The PDK used here is IHP SG13G2 with a modified .lib file: the timing, capacitance and power values were changed, while the .lef, .gds and wire RC files are unchanged. All results below are for the modified .lib, and differ from what the original PDK gives.

$ cat src/rtl/cpu_types_pkg.sv
// Shared CPU control types: pipeline-control FSM state, stage-control bundle,
// and the data-access-pending helper used by the control unit.
package cpu_types_pkg;

  localparam int STALL_CNT_W = 32;

  typedef enum logic [1:0] {
    RUN     = 2'd0,
    MEMWAIT = 2'd1,
    HALTED  = 2'd2
  } pctrl_state_t;

  typedef struct packed {
    logic pcEn;
    logic ifidEn;
    logic idexEn;
    logic exmemEn;
    logic memwbEn;
    logic ifidFlush;
    logic idexFlush;
    logic exmemFlush;
  } stageCtrl_t;

  // A MEM-stage access is outstanding until the cache answers with dhit.
  function automatic logic dataPending(input logic dREN, input logic dWEN,
                                       input logic dhit);
    return (dREN | dWEN) & ~dhit;
  endfunction

endpackage

$ cat src/rtl/pipeline_control_if.sv
// Handshake bundle between the datapath (master) and pipeline control (slave).
interface pipeline_control_if;
  import cpu_types_pkg::*;

  logic                   ihit;
  logic                   dhit;
  logic                   EXMEM_dREN;
  logic                   EXMEM_dWEN;
  logic [1:0]             StallLW;
  logic                   branch_taken;
  logic                   MEMWB_halt;
  logic                   pc_en;
  logic                   IFID_en;
  logic                   IDEX_en;
  logic                   EXMEM_en;
  logic                   MEMWB_en;
  logic                   IFID_flush;
  logic                   IDEX_flush;
  logic                   EXMEM_flush;
  logic                   halt;
  logic [STALL_CNT_W-1:0] stall_cnt;

  modport master (
    output ihit, dhit, EXMEM_dREN, EXMEM_dWEN, StallLW, branch_taken, MEMWB_halt,
    input  pc_en, IFID_en, IDEX_en, EXMEM_en, MEMWB_en,
           IFID_flush, IDEX_flush, EXMEM_flush, halt, stall_cnt
  );

  modport slave (
    input  ihit, dhit, EXMEM_dREN, EXMEM_dWEN, StallLW, branch_taken, MEMWB_halt,
    output pc_en, IFID_en, IDEX_en, EXMEM_en, MEMWB_en,
           IFID_flush, IDEX_flush, EXMEM_flush, halt, stall_cnt
  );
endinterface

$ cat src/rtl/pipeline_control_sat_counter.sv
// Saturating up-counter: counts enabled cycles and sticks at all-ones.
module sat_counter #(
  parameter int DATA_W = 32
) (
  input  logic              CLK,
  input  logic              nRST,
  input  logic              en,
  output logic [DATA_W-1:0] count
);

  logic [DATA_W-1:0] countQ;

  // Increment while enabled, holding once the maximum is reached
  always_ff @(posedge CLK or negedge nRST) begin
    if (!nRST) begin
      countQ <= '0;
    end else if (en && (countQ != '1)) begin
      countQ <= countQ + DATA_W'(1);
    end
  end

  assign count = countQ;

endmodule

$ cat src/rtl/pipeline_control.sv
// Pipeline control: per-stage advance/flush decode, memory-wait and halt FSM,
// post-branch fetch discard, and a frozen-PC cycle counter.
module pipeline_control
  import cpu_types_pkg::*;
(
  input logic               CLK,
  input logic               nRST,
  pipeline_control_if.slave bus
);

  pctrl_state_t           stateQ;
  logic                   haltQ;
  logic                   redirectQ;
  logic                   dPend;
  logic                   takeBranch;
  logic                   stallCntEn;
  stageCtrl_t             ctrl;
  logic [STALL_CNT_W-1:0] stallCnt;

  assign dPend = dataPending(bus.EXMEM_dREN, bus.EXMEM_dWEN, bus.dhit);

  // Decode this cycle's stage enables and bubble insertion from state and inputs
  always_comb begin
    ctrl       = '0;
    takeBranch = 1'b0;
    case (stateQ)
      RUN: begin
        if (bus.MEMWB_halt || dPend) begin
          ctrl = '0;
        end else if (bus.branch_taken) begin
          // Redirect squashes all three younger stages; this also absorbs
          // any load-use bubble requested in the same cycle.
          ctrl       = '{pcEn: 1'b1, ifidEn: 1'b1, idexEn: 1'b1, exmemEn: 1'b1,
                         memwbEn: 1'b1, ifidFlush: 1'b1, idexFlush: 1'b1,
                         exmemFlush: 1'b1};
          takeBranch = 1'b1;
        end else if (bus.StallLW != 2'b00) begin
          ctrl = '{pcEn: 1'b0, ifidEn: 1'b0, idexEn: 1'b1, exmemEn: 1'b1,
                   memwbEn: 1'b1, ifidFlush: 1'b0, idexFlush: 1'b1,
                   exmemFlush: 1'b0};
        end else if (!bus.ihit) begin
          ctrl = '{pcEn: 1'b0, ifidEn: 1'b1, idexEn: 1'b1, exmemEn: 1'b1,
                   memwbEn: 1'b1, ifidFlush: 1'b1, idexFlush: 1'b0,
                   exmemFlush: 1'b0};
        end else begin
          ctrl = '{pcEn: 1'b1, ifidEn: 1'b1, idexEn: 1'b1, exmemEn: 1'b1,
                   memwbEn: 1'b1, ifidFlush: 1'b0, idexFlush: 1'b0,
                   exmemFlush: 1'b0};
        end
      end
      MEMWAIT: begin
        // Once the data access lands, the whole pipe moves regardless of ihit.
        if (!bus.MEMWB_halt && !dPend) begin
          ctrl = '{pcEn: 1'b1, ifidEn: 1'b1, idexEn: 1'b1, exmemEn: 1'b1,
                   memwbEn: 1'b1, ifidFlush: 1'b0, idexFlush: 1'b0,
                   exmemFlush: 1'b0};
        end
      end
      default: ctrl = '0;
    endcase
    // A fetch issued before the redirect resolved is stale: never let it into IF/ID.
    if (redirectQ && ctrl.ifidEn) begin
      ctrl.ifidFlush = 1'b1;
    end
  end

  // Control FSM with registered halt and redirect-pending flag
  always_ff @(posedge CLK or negedge nRST) begin
    if (!nRST) begin
      stateQ    <= RUN;
      haltQ     <= 1'b0;
      redirectQ <= 1'b0;
    end else begin
      case (stateQ)
        RUN, MEMWAIT: begin
          if (bus.MEMWB_halt) begin
            stateQ <= HALTED;
            haltQ  <= 1'b1;
          end else if (dPend) begin
            stateQ <= MEMWAIT;
          end else begin
            stateQ <= RUN;
          end
          if (takeBranch && !bus.ihit) begin
            redirectQ <= 1'b1;
          end else if (bus.ihit) begin
            redirectQ <= 1'b0;
          end
        end
        default: begin
          stateQ <= HALTED;
          haltQ  <= 1'b1;
        end
      endcase
    end
  end

  assign stallCntEn = !ctrl.pcEn && (stateQ != HALTED);

  sat_counter #(.DATA_W(STALL_CNT_W)) uStallCnt (
    .CLK   (CLK),
    .nRST  (nRST),
    .en    (stallCntEn),
    .count (stallCnt)
  );

  assign bus.pc_en       = ctrl.pcEn;
  assign bus.IFID_en     = ctrl.ifidEn;
  assign bus.IDEX_en     = ctrl.idexEn;
  assign bus.EXMEM_en    = ctrl.exmemEn;
  assign bus.MEMWB_en    = ctrl.memwbEn;
  assign bus.IFID_flush  = ctrl.ifidFlush;
  assign bus.IDEX_flush  = ctrl.idexFlush;
  assign bus.EXMEM_flush = ctrl.exmemFlush;
  assign bus.halt        = haltQ;
  assign bus.stall_cnt   = stallCnt;

endmodule

$ cat src/flat_wrapper.sv
// flat-port wrapper written by rule: the top's interface ports become plain ports
module pipeline_control_flat import cpu_types_pkg::*;
  (CLK, nRST, bus_ihit, bus_dhit, bus_EXMEM_dREN, bus_EXMEM_dWEN, bus_StallLW, bus_branch_taken, bus_MEMWB_halt, bus_pc_en, bus_IFID_en, bus_IDEX_en, bus_EXMEM_en, bus_MEMWB_en, bus_IFID_flush, bus_IDEX_flush, bus_EXMEM_flush, bus_halt, bus_stall_cnt);
  pipeline_control_if bus_i ();
  input logic CLK;
  input logic nRST;
  input wire logic [$bits(bus_i.ihit)-1:0] bus_ihit;
  input wire logic [$bits(bus_i.dhit)-1:0] bus_dhit;
  input wire logic [$bits(bus_i.EXMEM_dREN)-1:0] bus_EXMEM_dREN;
  input wire logic [$bits(bus_i.EXMEM_dWEN)-1:0] bus_EXMEM_dWEN;
  input wire logic [$bits(bus_i.StallLW)-1:0] bus_StallLW;
  input wire logic [$bits(bus_i.branch_taken)-1:0] bus_branch_taken;
  input wire logic [$bits(bus_i.MEMWB_halt)-1:0] bus_MEMWB_halt;
  output wire logic [$bits(bus_i.pc_en)-1:0] bus_pc_en;
  output wire logic [$bits(bus_i.IFID_en)-1:0] bus_IFID_en;
  output wire logic [$bits(bus_i.IDEX_en)-1:0] bus_IDEX_en;
  output wire logic [$bits(bus_i.EXMEM_en)-1:0] bus_EXMEM_en;
  output wire logic [$bits(bus_i.MEMWB_en)-1:0] bus_MEMWB_en;
  output wire logic [$bits(bus_i.IFID_flush)-1:0] bus_IFID_flush;
  output wire logic [$bits(bus_i.IDEX_flush)-1:0] bus_IDEX_flush;
  output wire logic [$bits(bus_i.EXMEM_flush)-1:0] bus_EXMEM_flush;
  output wire logic [$bits(bus_i.halt)-1:0] bus_halt;
  output wire logic [$bits(bus_i.stall_cnt)-1:0] bus_stall_cnt;
  assign bus_i.ihit = bus_ihit;
  assign bus_i.dhit = bus_dhit;
  assign bus_i.EXMEM_dREN = bus_EXMEM_dREN;
  assign bus_i.EXMEM_dWEN = bus_EXMEM_dWEN;
  assign bus_i.StallLW = bus_StallLW;
  assign bus_i.branch_taken = bus_branch_taken;
  assign bus_i.MEMWB_halt = bus_MEMWB_halt;
  assign bus_pc_en = bus_i.pc_en;
  assign bus_IFID_en = bus_i.IFID_en;
  assign bus_IDEX_en = bus_i.IDEX_en;
  assign bus_EXMEM_en = bus_i.EXMEM_en;
  assign bus_MEMWB_en = bus_i.MEMWB_en;
  assign bus_IFID_flush = bus_i.IFID_flush;
  assign bus_IDEX_flush = bus_i.IDEX_flush;
  assign bus_EXMEM_flush = bus_i.EXMEM_flush;
  assign bus_halt = bus_i.halt;
  assign bus_stall_cnt = bus_i.stall_cnt;
  pipeline_control u_core (.CLK(CLK), .nRST(nRST), .bus(bus_i));
endmodule
$ cat config.mk
export PLATFORM = ihp-sg13g2
export DESIGN_NAME = pipeline_control_flat
export DESIGN_NICKNAME = d
export VERILOG_FILES = /design/src/rtl/cpu_types_pkg.sv /design/src/rtl/pipeline_control_if.sv /design/src/rtl/pipeline_control_sat_counter.sv /design/src/rtl/pipeline_control.sv /design/src/flat_wrapper.sv
export SDC_FILE = /design/constraint.sdc
export NUM_CORES = 1
export LEC_CHECK = 0
export BUFFER_PORTS_ARGS = -buffer_cell sg13g2_buf_2
export CAP_MARGIN = 30
export CORE_ASPECT_RATIO = 1.75
export CORE_MARGIN = 22
export CORE_UTILIZATION = 45
export DETAILED_ROUTE_END_ITERATION = 10
export LIB_FILES = /design/modified/sg13g2_stdcell_typ_1p20V_25C.lib
export MAX_ROUTING_LAYER = Metal4
export PLACE_DENSITY = 0.77
export SKIP_CTS_REPAIR_TIMING = 1
export SLEW_MARGIN = 10
export SYNTH_ARGS = -nofsm -noshare
export SYNTH_HDL_FRONTEND = slang
export SYNTH_SLANG_ARGS = --single-unit
$ cat constraint.sdc
create_clock -name CLK -period 2.2 [get_ports CLK]
set_input_delay 0.44 -clock CLK [delete_from_list [all_inputs] [get_ports CLK]]
set_output_delay 0.44 -clock CLK [all_outputs]
set_load 0.03 [all_outputs]
$ cat ihp-sg13g2_excerpts/config.mk
# Excerpt of ihp-sg13g2/config.mk
# The design's config.mk overrides what is set with ?=.
export DONT_USE_CELLS += \
sg13g2_lgcp_1 \
sg13g2_sighold \
sg13g2_slgcp_1 \
sg13g2_dfrbp_2
export CORE_MARGIN ?= 17.5
export PLACE_DENSITY ?= 0.65
export MIN_ROUTING_LAYER    ?= Metal2
export MAX_ROUTING_LAYER    ?= Metal5
$ cat ihp-sg13g2_excerpts/tech.lef
# Excerpt of ihp-sg13g2/lef/sg13g2_tech.lef
LAYER Metal2
  TYPE ROUTING ;
  DIRECTION VERTICAL ;
  PITCH 0.48 ;
  WIDTH 0.20 ;
END Metal2
LAYER Metal3
  TYPE ROUTING ;
  DIRECTION HORIZONTAL ;
  PITCH 0.42 ;
  WIDTH 0.20 ;
END Metal3
LAYER Metal4
  TYPE ROUTING ;
  DIRECTION VERTICAL ;
  PITCH 0.48 ;
  WIDTH 0.20 ;
END Metal4
LAYER Metal5
  TYPE ROUTING ;
  DIRECTION HORIZONTAL ;
  PITCH 0.42 ;
  WIDTH 0.20 ;
END Metal5
# Excerpt of ihp-sg13g2/lef/sg13g2_stdcell.lef
SITE CoreSite
  CLASS CORE ;
  SIZE 0.48 BY 3.78 ;
END CoreSite
$ cat ihp-sg13g2_excerpts/setRC.tcl
# Excerpt of ihp-sg13g2/setRC.tcl
# Resistance in kohm and capacitance in pF, per um of wire. Final timing uses extracted values instead.
set_layer_rc -layer Metal2 -resistance 2.53519E-03 -capacitance 1.69121E-04
set_layer_rc -layer Metal3 -resistance 1.54329E-03 -capacitance 1.82832E-04
set_layer_rc -layer Metal4 -resistance 6.31424E-04 -capacitance 1.66454E-04
set_layer_rc -layer Metal5 -resistance 6.84051E-04 -capacitance 8.57431E-05
set_wire_rc -signal -resistance 2.07259E-03 -capacitance 1.73072E-04
set_wire_rc -clock -resistance 2.48603E-03 -capacitance 1.44812E-04
$ cat ihp-sg13g2_excerpts/modified/cells.lib
/* modified .lib: these are not the original PDK's values */
/* An excerpt, not the whole library; the values are the modified ones that the flow read. It holds,
   for a selection of cell families, the type with the most instances after synthesis (run 1). It
   also covers part of the worst setup path after synthesis (run 1). Delay tables are given for some
   arcs of that path, cut to the rows and columns near its slews and loads. Of an arc's conditions,
   only those that set its delay on the path are kept. The other tables are samples, cut to their
   first index points. Other cells, attributes and tables are omitted. */
/* /design/modified/sg13g2_stdcell_typ_1p20V_25C.lib (modified) */
library (sg13g2_stdcell_typ_1p20V_25C) {
  delay_model : table_lookup;
  capacitive_load_unit (1,pf);
  leakage_power_unit : "1pW";
  time_unit : "1ns";
  voltage_unit : "1V";
  nom_voltage : 1.2;
  power_lut_template (POWER_7x7ds1) {
    variable_1 : input_transition_time;
    variable_2 : total_output_net_capacitance;
  }
  lu_table_template (TIMING_DELAY_7x7ds1) {
    variable_1 : input_net_transition;
    variable_2 : total_output_net_capacitance;
  }
  power_lut_template (passive_POWER_7x1ds1) {
    variable_1 : input_transition_time;
  }
  cell (sg13g2_a21o_1) {
    area : 12.7008;
    cell_leakage_power : 68.0673;
    pin (X) {
      direction : "output";
      function : "((A1*A2)+B1)";
      timing () {
        related_pin : "A1";
        timing_sense : positive_unate;
        timing_type : combinational;
        cell_rise (TIMING_DELAY_7x7ds1) {
          index_1 ("0.0186, 0.0966, 0.174");
          index_2 ("0.001, 0.0234, 0.039");
          values ( \
            "0.051692, 0.0969344, 0.125103", \
            "0.0746515, 0.119974, 0.148129", \
            "0.0909229, 0.136964, 0.16514" \
          );
        }
      }
    }
    pin (A1) {
      direction : "input";
      capacitance : 0.00342415;
    }
    pin (A2) {
      direction : "input";
      capacitance : 0.00353725;
    }
    pin (B1) {
      direction : "input";
      capacitance : 0.00331585;
    }
  }
  cell (sg13g2_and2_1) {
    area : 9.072;
    cell_leakage_power : 104.584;
    pin (X) {
      direction : "output";
      function : "(A*B)";
      timing () {
        related_pin : "A";
        timing_sense : positive_unate;
        timing_type : combinational;
        cell_rise (TIMING_DELAY_7x7ds1) {
          index_1 ("0.0186, 0.0966");
          index_2 ("0.001, 0.0234, 0.039");
          values ( \
            "0.0371266, 0.0756459, 0.10012", \
            "0.0551528, 0.0942172, 0.118648" \
          );
        }
      }
    }
    pin (A) {
      direction : "input";
      capacitance : 0.00256799;
    }
    pin (B) {
      direction : "input";
      capacitance : 0.00256148;
    }
  }
  cell (sg13g2_buf_1) {
    area : 7.2576;
    cell_leakage_power : 91.5631;
    pin (X) {
      direction : "output";
      function : "A";
      timing () {
        related_pin : "A";
        timing_sense : positive_unate;
        timing_type : combinational;
        cell_rise (TIMING_DELAY_7x7ds1) {
          index_1 ("0.0186, 0.0966");
          index_2 ("0.001, 0.0234, 0.039");
          values ( \
            "0.0332996, 0.0772611, 0.106457", \
            "0.0555928, 0.0999828, 0.129226" \
          );
        }
      }
    }
    pin (A) {
      direction : "input";
      capacitance : 0.00212759;
    }
  }
  cell (sg13g2_dfrbpq_1) {
    area : 48.9888;
    cell_leakage_power : 301.204;
    pin (Q) {
      direction : "output";
      function : "IQ";
      timing () {
        related_pin : "CLK";
        timing_sense : non_unate;
        timing_type : rising_edge;
        cell_rise (TIMING_DELAY_7x7ds1) {
          index_1 ("0.0186, 0.0966, 0.174");
          index_2 ("0.001, 0.0234");
          values ( \
            "0.117234, 0.166167", \
            "0.145412, 0.194776", \
            "0.164664, 0.213938" \
          );
        }
      }
    }
    pin (CLK) {
      direction : "input";
      capacitance : 0.00365598;
      internal_power () {
        rise_power (passive_POWER_7x1ds1) {
          index_1 ("0.0186, 0.0966");
          values ( \
            "0.0079537, 0.00767556" \
          );
        }
      }
    }
    pin (D) {
      direction : "input";
      capacitance : 0.0018739;
    }
    pin (RESET_B) {
      direction : "input";
      capacitance : 0.00671439;
    }
    ff (IQ,IQN) {
      clear : "RESET_B'";
      clocked_on : "CLK";
      next_state : "D";
    }
  }
  cell (sg13g2_inv_1) {
    area : 5.4432;
    cell_leakage_power : 46.6224;
    pin (Y) {
      direction : "output";
      function : "!(A)";
      timing () {
        related_pin : "A";
        timing_sense : negative_unate;
        timing_type : combinational;
        cell_rise (TIMING_DELAY_7x7ds1) {
          index_1 ("0.0186, 0.0966, 0.174");
          index_2 ("0.0234, 0.039, 0.0648, 0.108");
          values ( \
            "0.0483912, 0.0730381, 0.113724, 0.181776", \
            "0.072606, 0.0982349, 0.139052, 0.207165", \
            "0.0917871, 0.120405, 0.162993, 0.231337" \
          );
        }
      }
    }
    pin (A) {
      direction : "input";
      capacitance : 0.00392841;
    }
  }
  cell (sg13g2_nand3b_1) {
    area : 12.7008;
    pin (Y) {
      direction : "output";
      function : "!(!A_N*B*C)";
      timing () {
        related_pin : "C";
        timing_sense : negative_unate;
        timing_type : combinational;
        cell_fall (TIMING_DELAY_7x7ds1) {
          index_1 ("0.0186, 0.0966, 0.174");
          index_2 ("0.001, 0.0234, 0.039");
          values ( \
            "0.0584277, 0.190422, 0.28084", \
            "0.082665, 0.220142, 0.311046", \
            "0.0988721, 0.245437, 0.337524" \
          );
        }
      }
    }
    pin (A_N) {
      direction : "input";
      capacitance : 0.00251149;
    }
    pin (B) {
      direction : "input";
      capacitance : 0.00335959;
    }
    pin (C) {
      direction : "input";
      capacitance : 0.00337852;
    }
  }
  cell (sg13g2_nand4_1) {
    area : 10.8864;
    cell_leakage_power : 41.2073;
    pin (Y) {
      direction : "output";
      function : "!(A*B*C*D)";
      internal_power () {
        related_pin : "D";
        rise_power (POWER_7x7ds1) {
          index_1 ("0.0186, 0.0966");
          index_2 ("0.001, 0.0234");
          values ( \
            "0.00147679, 0.00145307", \
            "0.00134886, 0.00140043" \
          );
        }
      }
    }
    pin (A) {
      direction : "input";
      capacitance : 0.00324426;
    }
    pin (B) {
      direction : "input";
      capacitance : 0.00340168;
    }
    pin (C) {
      direction : "input";
      capacitance : 0.00342285;
    }
    pin (D) {
      direction : "input";
      capacitance : 0.00338925;
    }
  }
  cell (sg13g2_nor2_1) {
    area : 7.2576;
    cell_leakage_power : 71.3142;
    pin (Y) {
      direction : "output";
      function : "!(A+B)";
      timing () {
        related_pin : "A";
        timing_sense : negative_unate;
        timing_type : combinational;
        cell_rise (TIMING_DELAY_7x7ds1) {
          index_1 ("0.0186, 0.0966, 0.174");
          index_2 ("0.001, 0.0234");
          values ( \
            "0.0322999, 0.133146", \
            "0.0505202, 0.157111", \
            "0.0604204, 0.178021" \
          );
        }
      }
    }
    pin (A) {
      direction : "input";
      capacitance : 0.00352719;
    }
    pin (B) {
      direction : "input";
      capacitance : 0.00338611;
    }
  }
  cell (sg13g2_o21ai_1) {
    area : 9.072;
    cell_leakage_power : 116.509;
    pin (Y) {
      direction : "output";
      function : "!((A1+A2)*B1)";
      timing () {
        related_pin : "B1";
        timing_sense : negative_unate;
        timing_type : combinational;
        when : "(!A1 * A2)";
        cell_fall (TIMING_DELAY_7x7ds1) {
          index_1 ("0.0186, 0.0966, 0.174");
          index_2 ("0.001, 0.0234, 0.039");
          values ( \
            "0.0207621, 0.0852863, 0.128986", \
            "0.0348967, 0.112135, 0.156492", \
            "0.0424024, 0.135087, 0.182454" \
          );
        }
      }
    }
    pin (A1) {
      direction : "input";
      capacitance : 0.00357384;
    }
    pin (A2) {
      direction : "input";
      capacitance : 0.00354104;
    }
    pin (B1) {
      direction : "input";
      capacitance : 0.00340221;
    }
  }
  cell (sg13g2_or2_1) {
    area : 9.072;
    cell_leakage_power : 57.4475;
    pin (X) {
      direction : "output";
      function : "(A+B)";
      timing () {
        related_pin : "A";
        timing_sense : positive_unate;
        timing_type : combinational;
        cell_rise (TIMING_DELAY_7x7ds1) {
          index_1 ("0.0186, 0.0966, 0.174");
          index_2 ("0.001, 0.0234");
          values ( \
            "0.054112, 0.117447", \
            "0.0897892, 0.153627", \
            "0.112797, 0.177469" \
          );
        }
      }
    }
    pin (A) {
      direction : "input";
      capacitance : 0.00328344;
    }
    pin (B) {
      direction : "input";
      capacitance : 0.00305517;
    }
  }
  cell (sg13g2_xnor2_1) {
    area : 14.5152;
    cell_leakage_power : 173.343;
    pin (Y) {
      direction : "output";
      function : "!(A^B)";
      timing () {
        related_pin : "A";
        timing_sense : non_unate;
        timing_type : combinational;
        cell_rise (TIMING_DELAY_7x7ds1) {
          index_1 ("0.0186, 0.0966, 0.174");
          index_2 ("0.001, 0.0234");
          values ( \
            "0.0527642, 0.180823", \
            "0.0794797, 0.212026", \
            "0.0960758, 0.238976" \
          );
        }
      }
      internal_power () {
        related_pin : "B";
        rise_power (POWER_7x7ds1) {
          index_1 ("0.0186, 0.0966");
          index_2 ("0.001, 0.0234, 0.039");
          values ( \
            "0.00811375, 0.00808003, 0.00789595", \
            "0.00776982, 0.00793062, 0.00789155" \
          );
        }
      }
    }
    pin (A) {
      direction : "input";
      capacitance : 0.00567801;
    }
    pin (B) {
      direction : "input";
      capacitance : 0.00513919;
    }
  }
}
# results with the modified .lib
# ---- Word-level counts from Yosys, hierarchy flattened
# Cells that the tools add are included.
dict set report classes {
  n_eq_ne 4
  n_addsub 1
  n_reduce_logical 15
  n_bitwise 3
  mux 17
}
# operator n
set ops {}
lappend ops {{two-way mux 8 bit} 5}
lappend ops {{adder 32 x 1 -> 32 bit (second input constant)} 1}
lappend ops {{inequality test 32 bit (second input constant)} 1}
lappend ops {{case mux 8 bit (2 select lines)} 1}
lappend ops {{two-way mux 1 bit} 9}
lappend ops {{logical AND 1 bit} 5}
lappend ops {{zero test 1 bit} 4}
lappend ops {{two-way mux 2 bit} 2}
lappend ops {{inequality test 2 bit (second input constant)} 2}
lappend ops {{nonzero test 2 bit} 2}
lappend ops {{equality test 2 x 1 -> 1 bit (second input constant)} 1}
lappend ops {{zero test 2 bit} 1}
lappend ops {{AND reduction 2 bit} 1}
lappend ops {{OR reduction 2 bit} 1}
lappend ops {{AND 1 bit} 1}
lappend ops {{logical OR 1 bit} 1}
lappend ops {{NOT 1 bit} 1}
lappend ops {{bitwise OR 1 bit} 1}
dict set report totals {
  input_bits 10
  ff_bits 36
  word_cells 44
  out_inout_bits 41
}

# ---- Logic depth before layout (Yosys ltp)
# Gate-level depths: netlist (run 1).
dict set report logic_depth {
  ltp_word 9
  ltp_mapped 8
  depth_no_buf 6
}

# ---- Cells and area by module
# Synthesis (run 1) repeated with hierarchy kept, for this count alone.
dict set report unflattened {
  cells_unflattened 183
  hier_area_um2 3204.2
}
# module area_each_um2 instances seq_area_each_um2 cells_per_inst
set modules_own_cells {}
lappend modules_own_cells {sat_counter 2770.6 1 1567.6 150}
lappend modules_own_cells {pipeline_control 433.6 1 196.0 33}

# ---- Least setup slack after synthesis (run 1)
# OpenSTA, ideal clock, no wires.
dict set report synth_timing {
  path_kind {in2out}
  startpoint {input bus_MEMWB_halt}
  endpoint {output bus_EXMEM_flush}
  path_buffers 0
  t_required_ns 1.760
  path_slack_ns 0.842
  t_arrival_ns 0.918
  cell_stages 5
  cell_sequence {nor2_1 -> o21ai_1 -> inv_1 -> nand3b_1 -> inv_1}
}
dict set report synth_via {
  elab_chain_len 3
}
# item line_no
set synth_lines {}
lappend synth_lines {{start, declared} flat_wrapper.sv:13} ;# input wire logic [$bits(bus_i.MEMWB_halt)-1:0] bus_MEMWB_halt;
lappend synth_lines {{logical OR 1 bit} pipeline_control.sv:28} ;# if (bus.MEMWB_halt || dPend) begin
lappend synth_lines {{two-way mux 8 bit} pipeline_control.sv:28}
lappend synth_lines {{case mux 8 bit (2 select lines)} pipeline_control.sv:26} ;# case (stateQ)
lappend synth_lines {{end, declared} flat_wrapper.sv:21} ;# output wire logic [$bits(bus_i.EXMEM_flush)-1:0] bus_EXMEM_flush;
# No other way between the ends.

# ---- Final worst setup path (run 1)
dict set report layout_timing {
  startpoint {input bus_MEMWB_halt}
  endpoint {output bus_pc_en}
}
dict set report layout_via {
  elab_chain_len 4
  elab_cells_between_ends 6
  cone_classes {mux (3); reduce/logical (3)}
}
# item line_no
set layout_lines {}
lappend layout_lines {{zero test 1 bit} pipeline_control.sv:53} ;# if (!bus.MEMWB_halt && !dPend) begin
lappend layout_lines {{logical AND 1 bit} pipeline_control.sv:53}
lappend layout_lines {{two-way mux 8 bit} pipeline_control.sv:53}
lappend layout_lines {{case mux 8 bit (2 select lines) *} pipeline_control.sv:26}
lappend layout_lines {{end, declared} flat_wrapper.sv:14} ;# output wire logic [$bits(bus_i.pc_en)-1:0] bus_pc_en;
# Every way passes the cells marked *; elsewhere a longest branch is shown, timed or not.

# ---- Cells and area after synthesis (run 1), for the excerpt's cell types
# cell n total_area_um2
set synth_cell_usage {}
lappend synth_cell_usage {dfrbpq_1 36 1763.6}
lappend synth_cell_usage {xnor2_1 24 348.4}
lappend synth_cell_usage {nand4_1 16 174.2}
lappend synth_cell_usage {inv_1 12 65.3}
lappend synth_cell_usage {nor2_1 10 72.6}
lappend synth_cell_usage {and2_1 7 63.5}
lappend synth_cell_usage {buf_1 4 29.0}
lappend synth_cell_usage {a21o_1 3 38.1}
lappend synth_cell_usage {o21ai_1 2 18.1}
lappend synth_cell_usage {or2_1 2 18.1}
lappend synth_cell_usage {nand3b_1 1 12.7}
lappend synth_cell_usage {{other types (14)} 61 669.5}
lappend synth_cell_usage {total 178 3273.1}

# ---- Worst setup path after synthesis (run 1), arc by arc
# OpenSTA, ideal clock, no wires.
dict set report synth_launch {
  path_kind {in2out}
  input_arrival_ns 0.4400
}
# cell arc edges input_slew_ns load_cap_pF cell_delay_ns out_arrival_ns
set synth_path_arcs {}
lappend synth_path_arcs {nor2_1 {A -> Y} {fall -> rise} 0.0000 0.0110 0.0726 0.5126}
lappend synth_path_arcs {o21ai_1 {B1 -> Y} {rise -> fall} 0.0844 0.0144 0.0778 0.5904}
lappend synth_path_arcs {inv_1 {A -> Y} {fall -> rise} 0.0690 0.0547 0.1141 0.7045}
lappend synth_path_arcs {nand3b_1 {C -> Y} {rise -> fall} 0.1300 0.0076 0.1312 0.8357}
lappend synth_path_arcs {inv_1 {A -> Y} {fall -> rise} 0.0928 0.0300 0.0822 0.9179}
dict set report synth_path_end {
  t_arrival_ns 0.9179
  t_required_ns 1.7600
  path_slack_ns 0.8421
}

# results with the modified .lib
==> results_dict.tcl, run 1 <==
set metrics [dict create \
    fp-row-count 29 \
    drt-vias-per-instance 6.216 \
    grt_pass1_vias 1501 \
    rsz0062_at_grt "false" \
    worstMarginPinSlew_ns 0.3425 \
    fanout_violations 0 \
    yosysTopAreaCellShare 0.5388 \
    post-route-drc-count 0 \
    maxCapViolCount 0 \
    clock-sinks 36 \
    path_max_fanout 8 \
    slowest_stage "o21ai_1" \
    core_um2 7051 \
    ys_warn_count 1 \
    use_metal2 0.1653 \
    grt_busiest_layer "Metal2" \
    first_pass_iters 4 \
    wirelength_um 6504 \
    yosys-top-cells-area "dfrbpq_1, xnor2_1, nand4_1" \
    p_per_area_nw_per_um2 256.6 \
    gp_congestion 0.6569 \
    n_antenna_cell 0 \
    htreeDepth 3 \
    fp.dieW_um 108.5 \
    required_ns 1.76 \
    clk_pin_slew_ns 0.03 \
    total_power_uw 999.3 \
    yosysUniqueCellTypes 25 \
    yosys.area.top_type "dfrbpq_1" \
    peakVddDrop_mv 1.291 \
    die_height_um 156.8 \
    yosys.cell_count.top_type "dfrbpq_1" \
    start_util 0.4642 \
    antenna_found_initial 0 \
    io_pins 51 \
    cp-end-kind "primary output" \
    die_area_um2 17010 \
    multi_input_area_um2 1386 \
    placed_cell_area_um2 3741 \
    synthCells 178 \
    critPathBufInv 4 \
    ys_seq_elements 36 \
    holdWs_ns 0.2297 \
    taps 0 \
    finalHoldViolCount 0 \
    layout-drive-gt1-share 0.2531 \
    max-clock-path-buffers 2 \
    syn_nets 188 \
    status "completed" \
    slew_violations 0 \
    grt_pass1_wl_um 10040 \
    clk_latency_ns 0.14 \
    synth-seq-area-share 0.5388 \
    min_path_type "reg -> reg" \
    ys.flop_type "dfrbpq_1" \
    critPathMostFrequentCell "buf_2" \
    ant_nets 0 \
    cts_root_buf "buf_4" \
    fmax_mhz 724.2 \
    layout_worst_path_cycle_share 0.6277 \
    grt_max_degree 9 \
    metal3_usage 0.07110 \
    worstSetupPathType "in -> out" \
    wl_per_cell_um 26.55 \
    drtIter0Drc 119 \
    grtUsageTotal 0.07788 \
    synth.avg_cell_area_um2 18.39 \
    yosys-top-cells-count "dfrbpq_1, xnor2_1, nand3_1, nand4_1, inv_1" \
    cts_tree "done" \
    grt_use_metal4 0 \
    slew_headroom 0.8634 \
    dp_hpwl_um 5203 \
    worstPathCellList "buf_2 > nor2_1 > o21ai_1 > inv_1 > buf_1 > and2_1 > buf_2" \
    regArea_um2 1764 \
    slowest_delay_ns 0.11 \
    critPathLaunchType "input pin" \
    finalNetCount 253 \
    io_buffers 50 \
    cp.arrival_ns 0.94 \
    setup-violations-final 0 \
    netlist_area_um2 3273 \
    area_growth_syn_to_layout_pct 18.96 \
    fill_cells 404 \
    final_area_um2 3894 \
    p_leak_nw 141.1 \
    period_minus_slack_ns 1.381 \
    gr-total-overflow 0 \
    numCtsBuffers 9 \
    path_delay_family "buffers and inverters" \
    setup_tns_ns 0 \
    clock_skew_ns 0.002696 \
    vias 1523 \
]
[metrics by stage]
stage	std cells	utilization	setup WS, ns
detailed placement	232	0.5306	0.8113
floorplan	178	-	0.8421
global placement	232	0.5306	0.8378
CTS	245	0.5522	0.8198
finish	245	0.5522	0.8191
global route	245	0.5522	0.7256
[final timing paths]
check | slack, ns | startpoint | depth (start not counted) | endpoint
setup / recovery | 0.82 | bus_MEMWB_halt | 7 | bus_pc_en
hold / removal | 0.23 | u_core.uStallCnt.count[7] | 1 | u_core.uStallCnt.count[7]
setup reg to reg | 0.87 | u_core.uStallCnt.count[22] | 6 | u_core.uStallCnt.count[11]
hold reg to reg | 0.23 | u_core.uStallCnt.count[7] | 1 | u_core.uStallCnt.count[7]
max in group asynchronous | 1.38 | nRST | 3 | u_core.bus.halt
min in group asynchronous | 0.44 | nRST | 1 | u_core.uStallCnt.count[4]
[placed cells by master, fill, tap and decap left out, drive strengths merged, types with 2 or more instances in the layout]
cell,n
a21o,3
a21oi,2
a221oi,2
and2,7
and4,5
buf,69
dfrbpq,36
inv,16
nand2,8
nand2b,2
nand3,16
nand4,16
nor2,10
nor3,9
nor4,6
o21ai,2
or2,2
xnor2,24
xor2,6
[cell families (layout without fill, tap and decap cells)]
| logic type | Yosys count | in the layout | synth area share |
|---|---|---|---|
| compound gates | 10 | 10 | 0.03491 |
| xor+xnor | 30 | 30 | 0.1330 |
| buf+inv | 18 | 85 | 0.03769 |
| flops | 36 | 36 | 0.5388 |
| simple gates | 84 | 84 | 0.2555 |
[worst reg2reg max path, delay by kind of cell, from the launching register on]
kind,cells,stage delay [ns]
XOR/XNOR,1,0.09
AND/OR/NAND/NOR,4,0.84
buffers and inverters,1,0.13
flip-flops,1,0.18
[sequential cells by signal, summed over array words and instances (netlist names)]
signal,count
u_core.stateQ,2
u_core.uStallCnt.count,32
u_core.redirectQ,1
u_core.bus.halt,1
[per-layer routing]
layer,vias to the layer above,wire length (um)
Metal1,788,-
Metal2,691,3787
Metal5,-,0
Metal4,0,173
Metal3,44,2544
[where the power goes]
part           switching, mW  internal (mW)
clock                  0.173         0.0984
sequential            0.0163          0.644
combinational         0.0472         0.0198
[final cells by class]
type / count / share of cell area
Sequential cell: 36 / 0.4529
Clock inverter: 4 / 0.005592
Clock buffer: 9 / 0.03355
Timing Repair Buffer: 60 / 0.1351
Multi-Input combinational cell: 124 / 0.3560
Inverter: 12 / 0.01678
No activity file was read; power rests on OpenSTA's default activity.
==> inputs of run 2 (changes only) <==
ABC_AREA = 1   (was not set)
PLACE_DENSITY = 0.79   (was 0.77)
clock period = 1.2 ns   (was 2.2 ns; I/O delays follow)
# results with the modified .lib
==> run 2 against run 1 <==
Final area rose by 15%; critical path depth rose by 9; flip-flop and latch count did not move; clock skew rose by 0.0038 ns; power rose by 140%; sequential power rose by 110%; worst setup slack got worse by 0.80 ns; synthesized area rose by 5.0%; synthesized cell count rose by 19%; non-clock buffer count rose by 34; wire length fell by 0.42%; hold slack got worse by 0.022 ns; highest routed layer unchanged.
==> results_dict.tcl, run 2 <==
set metrics [dict create \
    start_util 0.4611 \
    synth-seq-area-share 0.5129 \
    wl_per_cell_um 20.56 \
    io_buffers 50 \
    layout-drive-gt1-share 0.3651 \
    synthCells 211 \
    pre_cts_slack_ns -0.01777 \
    ys_seq_elements 36 \
    grt_pass1_wl_um 10180 \
    post-route-drc-count 0 \
    clk_pin_slew_ns 0.03 \
    area_growth_syn_to_layout_pct 30.71 \
    yosys-top-cells-count "dfrbpq_1, nor2_1, a21oi_1" \
    rsz0062_at_grt "true" \
    ys.flop_type "dfrbpq_1" \
    n_antenna_cell 0 \
    p_per_area_nw_per_um2 535.9 \
    yosys.area.top_type "dfrbpq_1" \
    yosysTopAreaCellShare 0.5129 \
    worstMarginPinSlew_ns 0.1814 \
    vias 1579 \
    fanout_violations 0 \
    final_core_util 0.6027 \
    status "completed" \
    r2r_slack_ns 0.02 \
    numCtsBuffers 9 \
    worst_slack_ns 0.01741 \
    fmax_mhz 845.6 \
    core_um2 7457 \
    grtUsageTotal 0.07568 \
    path_max_fanout 7 \
    largest_reg_flops 32 \
    maxCapViolCount 0 \
    min_path_type "in -> reg" \
    layout_worst_path_cycle_share 0.9855 \
    die_height_um 159.6 \
    taps 0 \
    yosysUniqueCellTypes 26 \
    critPathLaunchType "flop" \
    clock_skew_ns 0.006532 \
    cp.arrival_ns 1.24 \
    drt-vias-per-instance 5.013 \
    netlist_area_um2 3438 \
    synth.avg_cell_area_um2 16.30 \
    first_pass_iters 4 \
    slew_violations 0 \
    setup-violations-final 0 \
    final_cell_mix "buf_2, buf_1, dfrbpq_1, inv_1, nor2_2" \
    ys_warn_count 1 \
    gr-total-overflow 0 \
    grt_pass1_vias 1599 \
    peakVddDrop_mv 5.605 \
    cts_root_buf "buf_4" \
    gp_congestion 0.6472 \
    period_minus_slack_ns 1.183 \
    wirelength_um 6477 \
    final_common_cell "buf_2" \
    yosys-top-cells-area "dfrbpq_1, a21oi_1, nor2_1" \
    finalNetCount 320 \
    slew_headroom 0.9277 \
    grt_max_degree 9 \
    syn_nets 221 \
    yosys.cell_count.top_type "dfrbpq_1" \
    fp-row-count 30 \
    clk_latency_ns 0.15 \
    fp.dieW_um 110.1 \
    cp-end-kind "flop" \
    dp_hpwl_um 5154 \
    ant_nets 0 \
    io_pins 51 \
    worstSetupPathType "reg -> reg" \
    antenna_found_initial 0 \
    finalHoldViolCount 0 \
    p_leak_nw 142.5 \
    max-clock-path-buffers 2 \
    required_ns 1.26 \
    htreeDepth 3 \
    clock-sinks 36 \
    drtIter0Drc 92 \
    cts_tree "done" \
    die_area_um2 17570 \
]
run 2: changes by cell type in the layout (fill, tap and decap cells not counted), sizes merged, moves of 13 or more:
| cell | change |
|---|---|
| buf | +37 |
| nor2 | +31 |
| a21oi | +24 |
| nand4 | -16 |
| xnor2 | -15 |
| inv | +14 |
| nand3 | -14 |
| and3 | +13 |
run 2: worst paths after layout:
path,end,start,cells after the start
min,u_core.redirectQ,bus_ihit,2
max in group asynchronous,u_core.uStallCnt.count[25],nRST,3
max reg2reg,u_core.uStallCnt.count[16],u_core.uStallCnt.count[0],16
min reg2reg,u_core.uStallCnt.count[31],u_core.uStallCnt.count[31],2
max,u_core.uStallCnt.count[16],u_core.uStallCnt.count[0],16
min in group asynchronous,u_core.uStallCnt.count[9],nRST,1
run 2: cells by family (layout without fill, tap and decap cells):
group           Yosys count  in the layout  share of synthesized area
buf+inv                  32            136                    0.07177
compound gates           33             33                    0.08865
xor+xnor                 20             20                    0.08443
simple gates             90             90                     0.2422
flops                    36             36                     0.5129
run 2: final cells by class:
cell class / count / area [um2]
fillers: 414 / 2963
flip-flops and latches: 36 / 1769
multi-input cells: 143 / 1506
repair buffers: 94 / 898.1
clock buffers: 12 / 152.4
inverters: 26 / 147.0
clock inverters: 4 / 21.77
run 2: stage by stage:
step	power, mW	hold WS [ns]	setup TNS [ns]	cells	instance area, um2
after global routing	2.551	0.1977	-0.9326	315	4494
after detailed placement	1.901	0.2039	-0.01777	294	4200
final	2.408	0.2080	0	315	4494
after CTS	2.439	0.2000	-0.0002748	310	4375
after floorplan	1.705	0.1961	-4.194	211	3513
after global placement	1.884	0.1999	0	294	4200
run 2: metal layers:
layer	part of all wire	routed length, um	vias up	track usage
Metal4	0.0093	60	0	0
Metal2	0.62	4046	655	0.1520
Metal1	-	-	907	-
Metal5	0	0	-	-
Metal3	0.37	2371	17	0.07523
run 2: where the power goes:
part	total, mW	switching, mW	internal, mW
clock network	0.524	0.326	0.198
logic	0.528	0.344	0.184
registers	1.36	0.0858	1.27
run 2: worst max-delay path, stage by stage (launching register included):
cell and delay (ns):
dfrbpq_2 0.14, and3_1 0.07, and3_1 0.06, and3_2 0.08, and3_1 0.06, and3_1 0.06
and3_2 0.07, and3_2 0.08, and3_1 0.07, and3_1 0.07, and3_1 0.06, and2_2 0.07
nor2_2 0.04, buf_8 0.06, buf_1 0.05, nand2_1 0.03, o21ai_1 0.03
==> inputs of run 3 (changes only) <==
GPL_TIMING_DRIVEN = 0   (was not set)
SETUP_SLACK_MARGIN = 0.3   (was not set)
# results with the modified .lib
==> run 3 against run 2 <==
The run now ends with setup timing unresolved; clock skew down 0.0031 ns; critical path depth up 3; wire length up 30%; clock power up 3%; first-iteration DRC count up 7.6%; non-clock buffer count up 58; power up 1.5%; combinational power about the same; critical path type unchanged; highest routed layer unchanged.
==> results_dict.tcl, run 3 (synthesis gave the netlist of run 2 again) <==
set metrics [dict create \
    slowest_stage "dfrbpq_2" \
    vias 2001 \
    cp.arrival_ns 1.34 \
    p_clk_frac 0.220 \
    fin_cells 373 \
    n_antenna_cell 0 \
    p_leak_nw 124.7 \
    switchingPower_uw 783.2 \
    power_frac_seq 0.564 \
    cts_root_buf "buf_4" \
    antenna_found_initial 0 \
    fmax_mhz 782.2 \
    p_sw_frac 0.3203 \
    regArea_um2 1771 \
    gr-total-overflow 0 \
    taps 0 \
    drtIter0Drc 99 \
    setup-violations-final 31 \
    maxCapViolCount 0 \
    worstPathCellList "and3_1 > and3_1 > and3_2 > and3_2 > buf_1 > buf_1 > buf_1 > buf_1 > buf_1 > buf_1 > buf_1 > buf_1 > buf_1 > buf_1 > buf_1 > buf_1 > nand2_1 > xor2_1 > a21oi_2" \
    path_max_fanout 3 \
    io_pins 51 \
    die_height_um 159.6 \
    largest_reg_flops 32 \
    die_area_um2 17570 \
    post-route-drc-count 0 \
    area_growth_syn_to_layout_pct 51.40 \
    first_pass_iters 4 \
    max-clock-path-buffers 2 \
    numCtsBuffers 9 \
    fp-row-count 30 \
    multi_input_area_um2 1562 \
    clk_latency_ns 0.15 \
    drt-vias-per-instance 5.365 \
    grtUsageTotal 0.07666 \
    wl_per_cell_um 22.54 \
    metal3_usage 0.07564 \
    clock_skew_ns 0.003478 \
    io_buffers 50 \
    slew_headroom 0.9221 \
    finalHoldViolCount 0 \
    slowest_delay_ns 0.14 \
    worst_slack_ns -0.07853 \
    pre_cts_slack_ns -0.3076 \
    place_inst 270 \
    r2r_slack_ns -0.08 \
    required_ns 1.26 \
    grt_use_metal4 0 \
    rsz0062_at_grt "true" \
    intPower_mw 1.662 \
    htreeDepth 3 \
    violations "setup timing" \
    critPathLaunchType "flop" \
    wirelength_um 8406 \
    peakVddDrop_mv 3.572 \
    core_um2 7457 \
    worstMarginPinSlew_ns 0.1952 \
    start_util 0.4611 \
    fanout_violations 0 \
    min_path_type "in -> reg" \
    critPathMostFrequentCell "buf_1" \
    clk_pin_slew_ns 0.03 \
    use_metal2 0.1547 \
    total_power_mw 2.445 \
    status "finished with violations" \
    grt_pass1_vias 1589 \
    layout-drive-gt1-share 0.4129 \
    final_area_um2 5206 \
    final_common_cell "buf_1" \
    fill_cells 377 \
    slew_violations 0 \
    finalNetCount 378 \
    period_minus_slack_ns 1.279 \
    cp-end-kind "flop" \
    combPwrFrac 0.216 \
    fp.dieW_um 110.1 \
    placed_cell_area_um2 4032 \
    cts_tree "done" \
    layout_worst_path_cycle_share 1.065 \
    p_per_area_nw_per_um2 469.8 \
    gp_congestion 0.6444 \
    final_cell_mix "buf_1, buf_2, dfrbpq_1, nor2_2, inv_1" \
    final_core_util 0.6981 \
    grt_pass1_wl_um 10260 \
    dp_hpwl_um 5215 \
    clock-sinks 36 \
    grt_busiest_layer "Metal2" \
    grt_max_degree 9 \
    worstSetupPathType "reg -> reg" \
    ant_nets 0 \
]
-- run 3: cell count changes in the layout (fill, tap and decap cells not counted), sizes merged --
cell / before / now
buf: 106 / 164
-- run 3: final cells by class --
class	instances	share of cell area
inverters	26	0.02998
clock buffers	12	0.02928
clock inverters	4	0.004183
repair buffers	146	0.2764
flip-flops and latches	36	0.3402
multi-input cells	143	0.3001
plain buffers	6	0.01987
-- run 3: per-stage QoR --
stage	hold WS (ns)	setup TNS (ns)
after floorplan	0.1961	-4.194
after global placement	0.2017	-3.489
after detailed placement	0.2014	-7.809
after CTS	0.2087	-8.508
after global routing	0.2055	-3.602
final	0.2120	-1.527
-- run 3: worst max-delay path, delay by kind of cell (launching register included) --
| kind | cells | cell delay [ns] |
|---|---|---|
| compound gates | 1 | 0.05 |
| xor+xnor | 1 | 0.12 |
| flops | 1 | 0.14 |
| buf+inv | 12 | 0.50 |
| simple gates | 5 | 0.36 |
-- run 3: path summary, 6_finish.rpt --
path / startpoint / to / cells past startpoint
setup / recovery: u_core.uStallCnt.count[2] / u_core.uStallCnt.count[13] / 19
hold / removal: bus_ihit / u_core.redirectQ / 2
min in group asynchronous: nRST / u_core.uStallCnt.count[26] / 2
setup reg to reg: u_core.uStallCnt.count[2] / u_core.uStallCnt.count[13] / 19
hold reg to reg: u_core.uStallCnt.count[26] / u_core.uStallCnt.count[26] / 2
max in group asynchronous: nRST / u_core.uStallCnt.count[14] / 4
-- run 3: power groups by stage --
stage	Sequential (mW)	Clock (mW)	Combinational [mW]
2_1_floorplan	1.52	0	0.190
3_3_place_gp	1.39	0	0.462
3_5_place_dp	1.40	0	0.475
4_1_cts	1.39	0.544	0.478
5_1_grt	1.39	0.599	0.579
6_report	1.38	0.538	0.529
-- run 3: metal layers --
metal / wire length (um) / part of all wire
Metal2: 5027 / 0.60
Metal3: 3026 / 0.36
Metal4: 352 / 0.042
Metal5: 0 / 0
